`src/rtl/uart_tx_buf_hs_if.sv`:
```
// Host-side bus of the buffered UART transmitter: write strobe, status, serial line.
// Latency: none; bundle of wires only.
// Backpressure: host must watch tx_full; writes while full are dropped and flagged.
interface uart_tx_buf_hs_if #(
  parameter int FIFO_AW = 4
);
  logic             tx_wr;
  logic [7:0]       tx_data;
  logic             tx_ovf_clr;
  logic             tx_full;
  logic [FIFO_AW:0] tx_count;
  logic             tx_busy;
  logic             tx_overflow;
  logic             uart_txd;

  // Host / CPU side
  modport master (
    output tx_wr, tx_data, tx_ovf_clr,
    input  tx_full, tx_count, tx_busy, tx_overflow, uart_txd
  );

  // Transmitter side
  modport slave (
    input  tx_wr, tx_data, tx_ovf_clr,
    output tx_full, tx_count, tx_busy, tx_overflow, uart_txd
  );
endinterface

```
`src/rtl/uart_tx_buf_hs.sv`:
```
// Buffered 8N1 UART transmitter, LSB first, BPS_CNT clocks per bit, frames sent back-to-back.
// Latency: byte written into an empty FIFO with the engine idle starts its start bit one clock later.
// Backpressure: none towards host beyond tx_full; writes while full are dropped and set tx_overflow.
module uart_tx_buf_hs #(
  parameter int BPS_CNT = 25,
  parameter int FIFO_AW = 4
) (
  input  logic            sys_clk,
  input  logic            sys_rst_n,
  uart_tx_buf_hs_if.slave bus
);

  typedef enum logic [1:0] {
    IDLE  = 2'd0,
    START = 2'd1,
    DATA  = 2'd2,
    STOP  = 2'd3
  } state_e;

  localparam logic [FIFO_AW:0] DEPTH    = {1'b1, {FIFO_AW{1'b0}}};
  localparam logic [7:0]       BIT_LAST = 8'(BPS_CNT - 1);

  // FIFO storage; contents are don't-care after reset since pointers restart
  logic [7:0]         mem_q [2**FIFO_AW];
  logic [FIFO_AW-1:0] wr_ptr_q, wr_ptr_d;
  logic [FIFO_AW-1:0] rd_ptr_q, rd_ptr_d;
  logic [FIFO_AW:0]   count_q, count_d;
  logic               ovf_q, ovf_d;

  state_e             state_q, state_d;
  logic [7:0]         bit_cnt_q, bit_cnt_d;
  logic [2:0]         bit_idx_q, bit_idx_d;
  logic [7:0]         shift_q, shift_d;
  logic               txd_q, txd_d;

  logic               full;
  logic               wr_acc;
  logic               wr_drop;
  logic               pop;
  logic               bit_end;
  logic               have_data;

  // Next-state for FIFO bookkeeping and the serialiser; full is judged on registered count
  always_comb begin
    full      = (count_q == DEPTH);
    wr_acc    = bus.tx_wr && !full;
    wr_drop   = bus.tx_wr && full;
    bit_end   = (bit_cnt_q == BIT_LAST);
    have_data = (count_q != '0);

    pop       = 1'b0;
    state_d   = state_q;
    bit_cnt_d = bit_cnt_q;
    bit_idx_d = bit_idx_q;
    shift_d   = shift_q;

    case (state_q)
      IDLE: begin
        if (have_data) begin
          pop       = 1'b1;
          shift_d   = mem_q[rd_ptr_q];
          state_d   = START;
          bit_cnt_d = '0;
        end
      end
      START: begin
        if (bit_end) begin
          state_d   = DATA;
          bit_idx_d = '0;
          bit_cnt_d = '0;
        end else begin
          bit_cnt_d = bit_cnt_q + 8'd1;
        end
      end
      DATA: begin
        if (bit_end) begin
          bit_cnt_d = '0;
          if (bit_idx_q == 3'd7) begin
            state_d = STOP;
          end else begin
            bit_idx_d = bit_idx_q + 3'd1;
          end
        end else begin
          bit_cnt_d = bit_cnt_q + 8'd1;
        end
      end
      STOP: begin
        if (bit_end) begin
          bit_cnt_d = '0;
          // Chain straight into the next start bit so queued frames have no idle gap
          if (have_data) begin
            pop     = 1'b1;
            shift_d = mem_q[rd_ptr_q];
            state_d = START;
          end else begin
            state_d = IDLE;
          end
        end else begin
          bit_cnt_d = bit_cnt_q + 8'd1;
        end
      end
      default: begin
        state_d = IDLE;
      end
    endcase

    // Line level is registered and derived from where the engine will be next cycle
    case (state_d)
      START:   txd_d = 1'b0;
      DATA:    txd_d = shift_d[bit_idx_d];
      default: txd_d = 1'b1;
    endcase

    wr_ptr_d = wr_ptr_q;
    rd_ptr_d = rd_ptr_q;
    if (wr_acc) wr_ptr_d = wr_ptr_q + 1'b1;
    if (pop)    rd_ptr_d = rd_ptr_q + 1'b1;

    count_d = count_q;
    if (wr_acc && !pop) count_d = count_q + 1'b1;
    if (!wr_acc && pop) count_d = count_q - 1'b1;

    // A dropped write outranks a clear in the same cycle
    ovf_d = ovf_q;
    if (wr_drop)             ovf_d = 1'b1;
    else if (bus.tx_ovf_clr) ovf_d = 1'b0;
  end

  // State, pointer and line registers
  always_ff @(posedge sys_clk or negedge sys_rst_n) begin
    if (!sys_rst_n) begin
      state_q   <= IDLE;
      bit_cnt_q <= '0;
      bit_idx_q <= '0;
      shift_q   <= '0;
      txd_q     <= 1'b1;
      wr_ptr_q  <= '0;
      rd_ptr_q  <= '0;
      count_q   <= '0;
      ovf_q     <= 1'b0;
    end else begin
      state_q   <= state_d;
      bit_cnt_q <= bit_cnt_d;
      bit_idx_q <= bit_idx_d;
      shift_q   <= shift_d;
      txd_q     <= txd_d;
      wr_ptr_q  <= wr_ptr_d;
      rd_ptr_q  <= rd_ptr_d;
      count_q   <= count_d;
      ovf_q     <= ovf_d;
    end
  end

  // FIFO storage write port
  always_ff @(posedge sys_clk) begin
    if (wr_acc) begin
      mem_q[wr_ptr_q] <= bus.tx_data;
    end
  end

  assign bus.tx_full     = full;
  assign bus.tx_count    = count_q;
  assign bus.tx_busy     = have_data || (state_q != IDLE);
  assign bus.tx_overflow = ovf_q;
  assign bus.uart_txd    = txd_q;

endmodule
```
`src/flat_wrapper.sv`:
```
// flat-port wrapper written by rule: the top's interface ports become plain ports
module uart_tx_buf_hs_flat 
#(
  parameter int BPS_CNT = 25,
  parameter int FIFO_AW = 4
)
  (sys_clk, sys_rst_n, bus_tx_wr, bus_tx_data, bus_tx_ovf_clr, bus_tx_full, bus_tx_count, bus_tx_busy, bus_tx_overflow, bus_uart_txd);
  uart_tx_buf_hs_if #(.FIFO_AW(FIFO_AW)) bus_i ();
  input  logic sys_clk;
  input  logic sys_rst_n;
  input wire logic [$bits(bus_i.tx_wr)-1:0] bus_tx_wr;
  input wire logic [$bits(bus_i.tx_data)-1:0] bus_tx_data;
  input wire logic [$bits(bus_i.tx_ovf_clr)-1:0] bus_tx_ovf_clr;
  output wire logic [$bits(bus_i.tx_full)-1:0] bus_tx_full;
  output wire logic [$bits(bus_i.tx_count)-1:0] bus_tx_count;
  output wire logic [$bits(bus_i.tx_busy)-1:0] bus_tx_busy;
  output wire logic [$bits(bus_i.tx_overflow)-1:0] bus_tx_overflow;
  output wire logic [$bits(bus_i.uart_txd)-1:0] bus_uart_txd;
  assign bus_i.tx_wr = bus_tx_wr;
  assign bus_i.tx_data = bus_tx_data;
  assign bus_i.tx_ovf_clr = bus_tx_ovf_clr;
  assign bus_tx_full = bus_i.tx_full;
  assign bus_tx_count = bus_i.tx_count;
  assign bus_tx_busy = bus_i.tx_busy;
  assign bus_tx_overflow = bus_i.tx_overflow;
  assign bus_uart_txd = bus_i.uart_txd;
  uart_tx_buf_hs #(.BPS_CNT(BPS_CNT), .FIFO_AW(FIFO_AW)) u_core (.sys_clk(sys_clk), .sys_rst_n(sys_rst_n), .bus(bus_i));
endmodule
```
`config.mk`:
```
export PLATFORM = ihp-sg13g2
export DESIGN_NAME = uart_tx_buf_hs_flat
export DESIGN_NICKNAME = d
export VERILOG_FILES = /design/src/rtl/uart_tx_buf_hs_if.sv /design/src/rtl/uart_tx_buf_hs.sv /design/src/flat_wrapper.sv
export SDC_FILE = /design/constraint.sdc
export NUM_CORES = 1
export LEC_CHECK = 0
export BUFFER_PORTS_ARGS = -buffer_cell sg13g2_buf_2
export CELL_PAD_IN_SITES_DETAIL_PLACEMENT = 0
export CELL_PAD_IN_SITES_GLOBAL_PLACEMENT = 1
export CORE_MARGIN = 25
export CORE_UTILIZATION = 45
export CTS_BUF_LIST = sg13g2_buf_4 sg13g2_buf_8 sg13g2_buf_16
export DETAILED_ROUTE_END_ITERATION = 8
export GPL_TIMING_DRIVEN = 0
export PLACE_DENSITY_LB_ADDON = 0.15
export SYNTH_ARGS = -nofsm -noshare
export SYNTH_HDL_FRONTEND = slang
export SYNTH_SLANG_ARGS = --single-unit
export TNS_END_PERCENT = 100
```
`constraint.sdc`:
```
create_clock -name sys_clk -period 2 [get_ports sys_clk]
set_input_delay 0.1 -clock sys_clk [delete_from_list [all_inputs] [get_ports sys_clk]]
set_output_delay 0.1 -clock sys_clk [all_outputs]
set_load 0.01 [all_outputs]
```
## Yosys cells after proc, flatten, opt, wreduce, memory -nomap -nowiden

Memory sizes are Yosys's and may differ from the RTL's.
Index checks and enable logic that the tools add are counted.

| word-level totals | value |
|---|---|
| register bits | 36 |
| bits in writable memories | 128 |
| input port bits | 12 |
| output and inout bits | 9 |
| word-level logic and storage cells | 69 |
| memories | 1 |

Memory list:

| name | depth | bits a word | read ports | clocked after memory_dff | wr ports | RTL line | source |
|---|---|---|---|---|---|---|---|
| u_core.mem_q | 16 | 8 | 1 | 0 | 1 | uart_tx_buf_hs.sv:24 | `logic [7:0] mem_q [2**FIFO_AW];` |

| operators by class | value |
|---|---|
| add/sub/neg operators | 6 |
| magnitude comparators | 1 |
| eq/ne operators | 9 |
| multiplexer cells | 29 |
| reduce and logical (&&, ||, !) cells | 14 |

Operators with widths:

| operator | number |
|---|---|
| two-way mux 8 bit | 4 |
| case mux 8 bit (2 select lines) | 2 |
| two-way mux 2 bit | 5 |
| two-way mux 5 bit | 2 |
| two-way mux 3 bit | 3 |
| adder 4 x 1 -> 4 bit, second input constant | 2 |
| adder 8 x 1 -> 8 bit, second input constant | 1 |
| == test 8 x 5 -> 1 bit, second input constant | 1 |
| two-way mux 1 bit | 8 |
| case mux 2 bit (4 select lines) | 1 |
| == test 2 bit, second input constant | 3 |
| case mux 3 bit (2 select lines) | 1 |
| nonzero test 2 bit | 3 |
| adder 5 x 1 -> 5 bit, second input constant | 1 |
| == test 5 bit, second input constant | 1 |
| nonzero test 5 bit | 1 |
| subtractor 5 x 1 -> 5 bit, second input constant | 1 |
| == test 2 x 1 -> 1 bit, second input constant | 2 |
| logical AND 1 bit | 4 |
| < comparator 3 x 4 -> 1 bit, second input constant | 1 |
| case mux 1 bit (2 select lines) | 2 |
| adder 3 x 1 -> 3 bit, second input constant | 1 |
| binary-select mux 1 bit (select 3 bit) | 1 |
| == test 3 bit, second input constant | 1 |
| other kinds (5) | 7 |

## Logic depth before layout (Yosys ltp)

| logic depth | value |
|---|---|
| depth after elaboration | 8 |
| depth in mapped cells | 10 |
| mapped depth without buffers | 8 |

## Worst setup path before layout

Ideal clock, no wire load.

| timing | value |
|---|---|
| path kind | register to register |
| start point | register u_core.rd_ptr_q[0] |
| end point | register u_core.shift_q[5] |
| library setup time | 122 ps |
| arrival | 1336 ps |
| data required time | 1878 ps |
| path slack | 543 ps |
| stages on the path, launching flop included | 8 |
| buffers on the path | 4 |
| period minus slack after synthesis | 1457 ps |
| path through | dfrbpq_1 > buf_2 > buf_4 > buf_2 > buf_4 > mux4_1 > mux4_1 > mux2_1 |

| between the ends | value |
|---|---|
| word-level cells in the longest chain between the ends | 4 |

RTL lines:

| what | RTL line | source |
|---|---|---|
| from (decl) | uart_tx_buf_hs.sv:26 | `logic [FIFO_AW-1:0] rd_ptr_q, rd_ptr_d;` |
| from (signal assigned) | uart_tx_buf_hs.sv:148 | `rd_ptr_q <= rd_ptr_d;` |
| memory (16 x 8 bit) (*) | -- |  |
| two-way mux 8 bit (*) | uart_tx_buf_hs.sv:59, uart_tx_buf_hs.sv:91 |  |
| two-way mux 8 bit | uart_tx_buf_hs.sv:88 | `if (bit_end) begin` |
| case mux 8 bit (2 select lines) (*) | uart_tx_buf_hs.sv:57 | `case (state_q)` |
| named net u_core.shift_d[5] | uart_tx_buf_hs.sv:33 | `logic [7:0] shift_q, shift_d;` |
| to (signal assigned) | uart_tx_buf_hs.sv:145 | `shift_q <= shift_d;` |
| to (decl) | uart_tx_buf_hs.sv:33 |  |

The timed path passes the listed nets; every way through them passes the cells marked *.
A chain may end at the register's enable or synchronous reset.

## Worst setup path in the final report

| timing | value |
|---|---|
| start point | register u_core.rd_ptr_q[0] |
| end point | register u_core.shift_q[3] |

Same word-level chain as after synthesis.

==> results.py <==
metrics = {
    "outcome": {
        "status": "finished, violations left",
        "violations": "max-fanout violations",
    },
    "cells_and_area": {
        "fill_cells": 1616,
        "final_cell_area_sq_um": 17500,
        "drive_above_1_share_pct": 12.9,
        "nNetsFinal": 869,
        "finalCoreUtilization_pct": 55.2,
        "synthToLayoutAreaGrowth_pct": 20.9,
        "antennaDiodeCount": 0,
        "multi_input_area_sq_um": 5740,
        "final-seq-area_sq_um": 8030,
    },
    "global_routing": {
        "gr-total-overflow": 0,
        "antenna_found_initial": 0,
        "grt_pass1_vias": 5625,
        "grt_pass1_wl_um": 40900,
        "grtUsageTotal_pct": 7.06,
        "grt_max_degree": 17,
    },
    "clock_tree": {
        "root_buffer": "buf_8",
        "clk_path_buf_depth": 3,
        "cts_sinks": 164,
        "path_clk_slew_ps": 30,
        "cts_tree": "done",
        "cts_made_buffers": 49,
        "cts_max_level": 5,
        "worstSkewPairLatency_ps": 370,
    },
    "critical_path": {
        "crit_arrival_ps": 2140,
        "r2r-start": "u_core.rd_ptr_q[0]",
        "r2r_setup_slack_ps": 110,
        "cp_max_fo": 8,
        "critPathLaunchType": "flop",
        "reg2reg_to": "u_core.shift_q[3]",
        "setup.worst_path.end_class": "flop",
        "reg2reg_depth": 11,
        "crit_type": "flop to flop",
        "worstPathRequired_ps": 2250,
    },
    "logic_synthesis": {
        "syn-instance-count": 625,
        "synth.avg_cell_area_sq_um": 23.2,
        "synth-seq-area-share_pct": 55.4,
        "ys_ff_latch": 164,
        "synthesis.area_sq_um": 14500,
        "synth_cell_types": 40,
        "synth_ff_type": "dfrbpq_1",
        "ys_warn_count": 1,
    },
    "route": {
        "detailedRoute.firstIterationViolations": 272,
        "wl_per_cell_um": 31.6,
        "viasPerCell": 6.14,
        "dr.pass1.iters": 4,
        "drc": 0,
        "wl_um": 27200,
        "antenna_left": 0,
        "via_count": 5278,
    },
    "sta": {
        "setup_viol": 0,
        "slew_viol_final": 0,
        "fmax_mhz": 530,
        "max_slew_margin_pct": 81.4,
        "fin_crit_ps": 1890,
        "drv_fanout": 1,
        "setup_ws_ps": 113,
        "fin_crit_sh_pct": 94.4,
        "worstMarginPinSlew_ps": 467,
        "final_hold_viol_count": 0,
        "fin_skew_ps": 5.96,
        "rsz0062_at_grt": "no",
    },
    "die": {
        "tap_cells": 0,
        "ios": 21,
        "die_w_um": 229,
        "initial_core_util_pct": 45.7,
        "rows": 47,
        "design.die.area_sq_um": 52600,
        "core-area_sq_um": 31700,
        "dieHeight_um": 229,
    },
    "min_path": {
        "holdCritStartpoint": "bus_tx_data[1]",
        "hp-class": "input pin to flop",
        "holdPathEnd": "u_core.mem_q[3][1]",
        "min_path_cells": 2,
    },
    "placement": {
        "globalplace.congestion": 0.478,
        "io_buffers": 12,
        "post-dp-hpwl_um": 19000,
        "place_area_sq_um": 15700,
        "dp_slack_ps": -727,
    },
    "power": {
        "powerDensity_nw_per_um2": 682,
        "max-vdd-ir-drop_mv": 25.9,
        "power_mw": 11.9,
        "leakage_nw": 1020,
    },
    "run": {
        "maxCapViolations": 0,
    },
}
-- where the power goes --
group	internal [mW]	total (mW)	switching, mW
clock network	2.38	3.46	1.09
registers	6.22	6.68	0.459
logic	1.15	1.80	0.652
total	9.75	11.9	2.20
-- stage by stage --
| step | hold slack [ps] | instances | setup TNS, ps |
|---|---|---|---|
| finish | 23.5 | 859 | 0 |
| global route | 2.57 | 859 | 0 |
| CTS | 2.52 | 857 | 0 |
| detailed placement | 289 | 794 | -3270 |
| global placement | 284 | 764 | 0 |
| floorplan | 197 | 752 | 0 |
-- worst max-delay path: stages (launching register included) --
cell      delay [ps]
dfrbpq_1         170
buf_2             90
buf_4            120
buf_4            160
buf_2            150
buf_8            130
buf_4            120
buf_4            170
mux4_1           300
a22oi_1          100
o21ai_1          110
mux2_1           130
-- worst max path at each step --
stage | from | endpoint | slack (ps) | cells past startpoint
after floorplan | u_core.rd_ptr_q[0] | u_core.shift_q[5] | 540 | 7
after global placement | u_core.rd_ptr_q[1] | u_core.shift_q[3] | 90 | 8
after detailed placement | u_core.rd_ptr_q[0] | u_core.shift_q[3] | -730 | 11
after CTS | u_core.rd_ptr_q[1] | u_core.shift_q[3] | 10 | 11
after global routing | u_core.rd_ptr_q[0] | u_core.bus.uart_txd | 10 | 10
final | u_core.rd_ptr_q[0] | u_core.shift_q[3] | 110 | 11
-- state kept, by name (all words and copies together) (netlist names) --
signal and flops:
u_core.bit_cnt_q 8, u_core.bit_idx_q 3, u_core.bus.tx_count 5, u_core.bus.tx_overflow 1
u_core.bus.uart_txd 1, u_core.mem_q 128, u_core.rd_ptr_q 4, u_core.shift_q 8
u_core.state_q 2, u_core.wr_ptr_q 4
-- metal layers --
layer	wire length, um	share of wire, %	global-route usage (%)
Metal4	707	2.6	0.126
Metal2	14200	52	17.0
Metal5	46	0.17	0
Metal3	12200	45	11.7
-- cell type report --
type                    instances  area share [%]
clock buffers                  49            8.59
repair buffers                 54            3.20
multi-input cells             383            32.8
clock inverters                 4           0.124
inverters                      16           0.518
plain buffers                  61            3.60
flip-flops and latches        164            45.9
tie cells                     128            5.30
-- Yosys cell counts, drive strengths merged (6+ instances only) --
master	count	area (sq um)
dfrbpq	164	8030
and2	11	99.8
nor2b	9	85.3
mux4	29	1100
or2	6	58.1
a21oi	10	90.7
o21ai	27	245
a22oi	9	97.6
xnor2	11	160
nand2b	10	96.2
nand3	10	90.7
nand2	34	250
inv	16	90.7
xor2	6	87.1
nor3	15	136
nor2	25	185
mux2	142	2580
a21o	8	102
buf	61	624
-- cells in the final DEF, fill, tap and decap left out, types with 2 or more instances in the layout --
| master | n |
|---|---|
| mux2_1 | 141 |
| nand3_1 | 10 |
| a22oi_1 | 9 |
| buf_16 | 18 |
| a21o_1 | 8 |
| nand2_1 | 33 |
| xor2_1 | 6 |
| nor4_1 | 3 |
| nand4_1 | 5 |
| nor2b_1 | 8 |
| nor3_1 | 15 |
| and2_1 | 11 |
| buf_8 | 36 |
| or2_1 | 4 |
| buf_4 | 11 |
| a221oi_1 | 3 |
| dlygate4sd3_1 | 10 |
| o21ai_1 | 27 |
| nand2b_1 | 9 |
| or3_1 | 2 |
| tiehi | 128 |
| buf_2 | 34 |
| mux4_1 | 29 |
| a21oi_1 | 10 |
| inv_1 | 18 |
| nor2_1 | 24 |
| buf_1 | 55 |
| or4_2 | 2 |
| dfrbpq_1 | 164 |
| or2_2 | 2 |
| nand3b_1 | 2 |
| xnor2_1 | 11 |
| inv_2 | 2 |
-- cells by family (layout without fill, tap and decap cells) --
group | after synthesis | after routing | synth area share [%]
AO/OA/AOI/OAI | 57 | 57 | 3.99
other | 1 | 128 | 0.0501
XOR/XNOR | 17 | 17 | 1.70
AND/OR/NAND/NOR | 138 | 138 | 8.45
multiplexers | 171 | 171 | 25.4
buffers and inverters | 77 | 184 | 4.93
flip-flops | 164 | 164 | 55.4
-- timing repair --
item / 4_1_cts / 5_1_grt
hold buffers: 10 / 0
endpoints found under the setup margin: 13 / 6
endpoints found under the hold margin: 30 / 0
pin swaps: 0 / 1
setup buffers: 0 / 2
gates resized for setup: 12 / 4
Power figures use the tool's default switching activity.
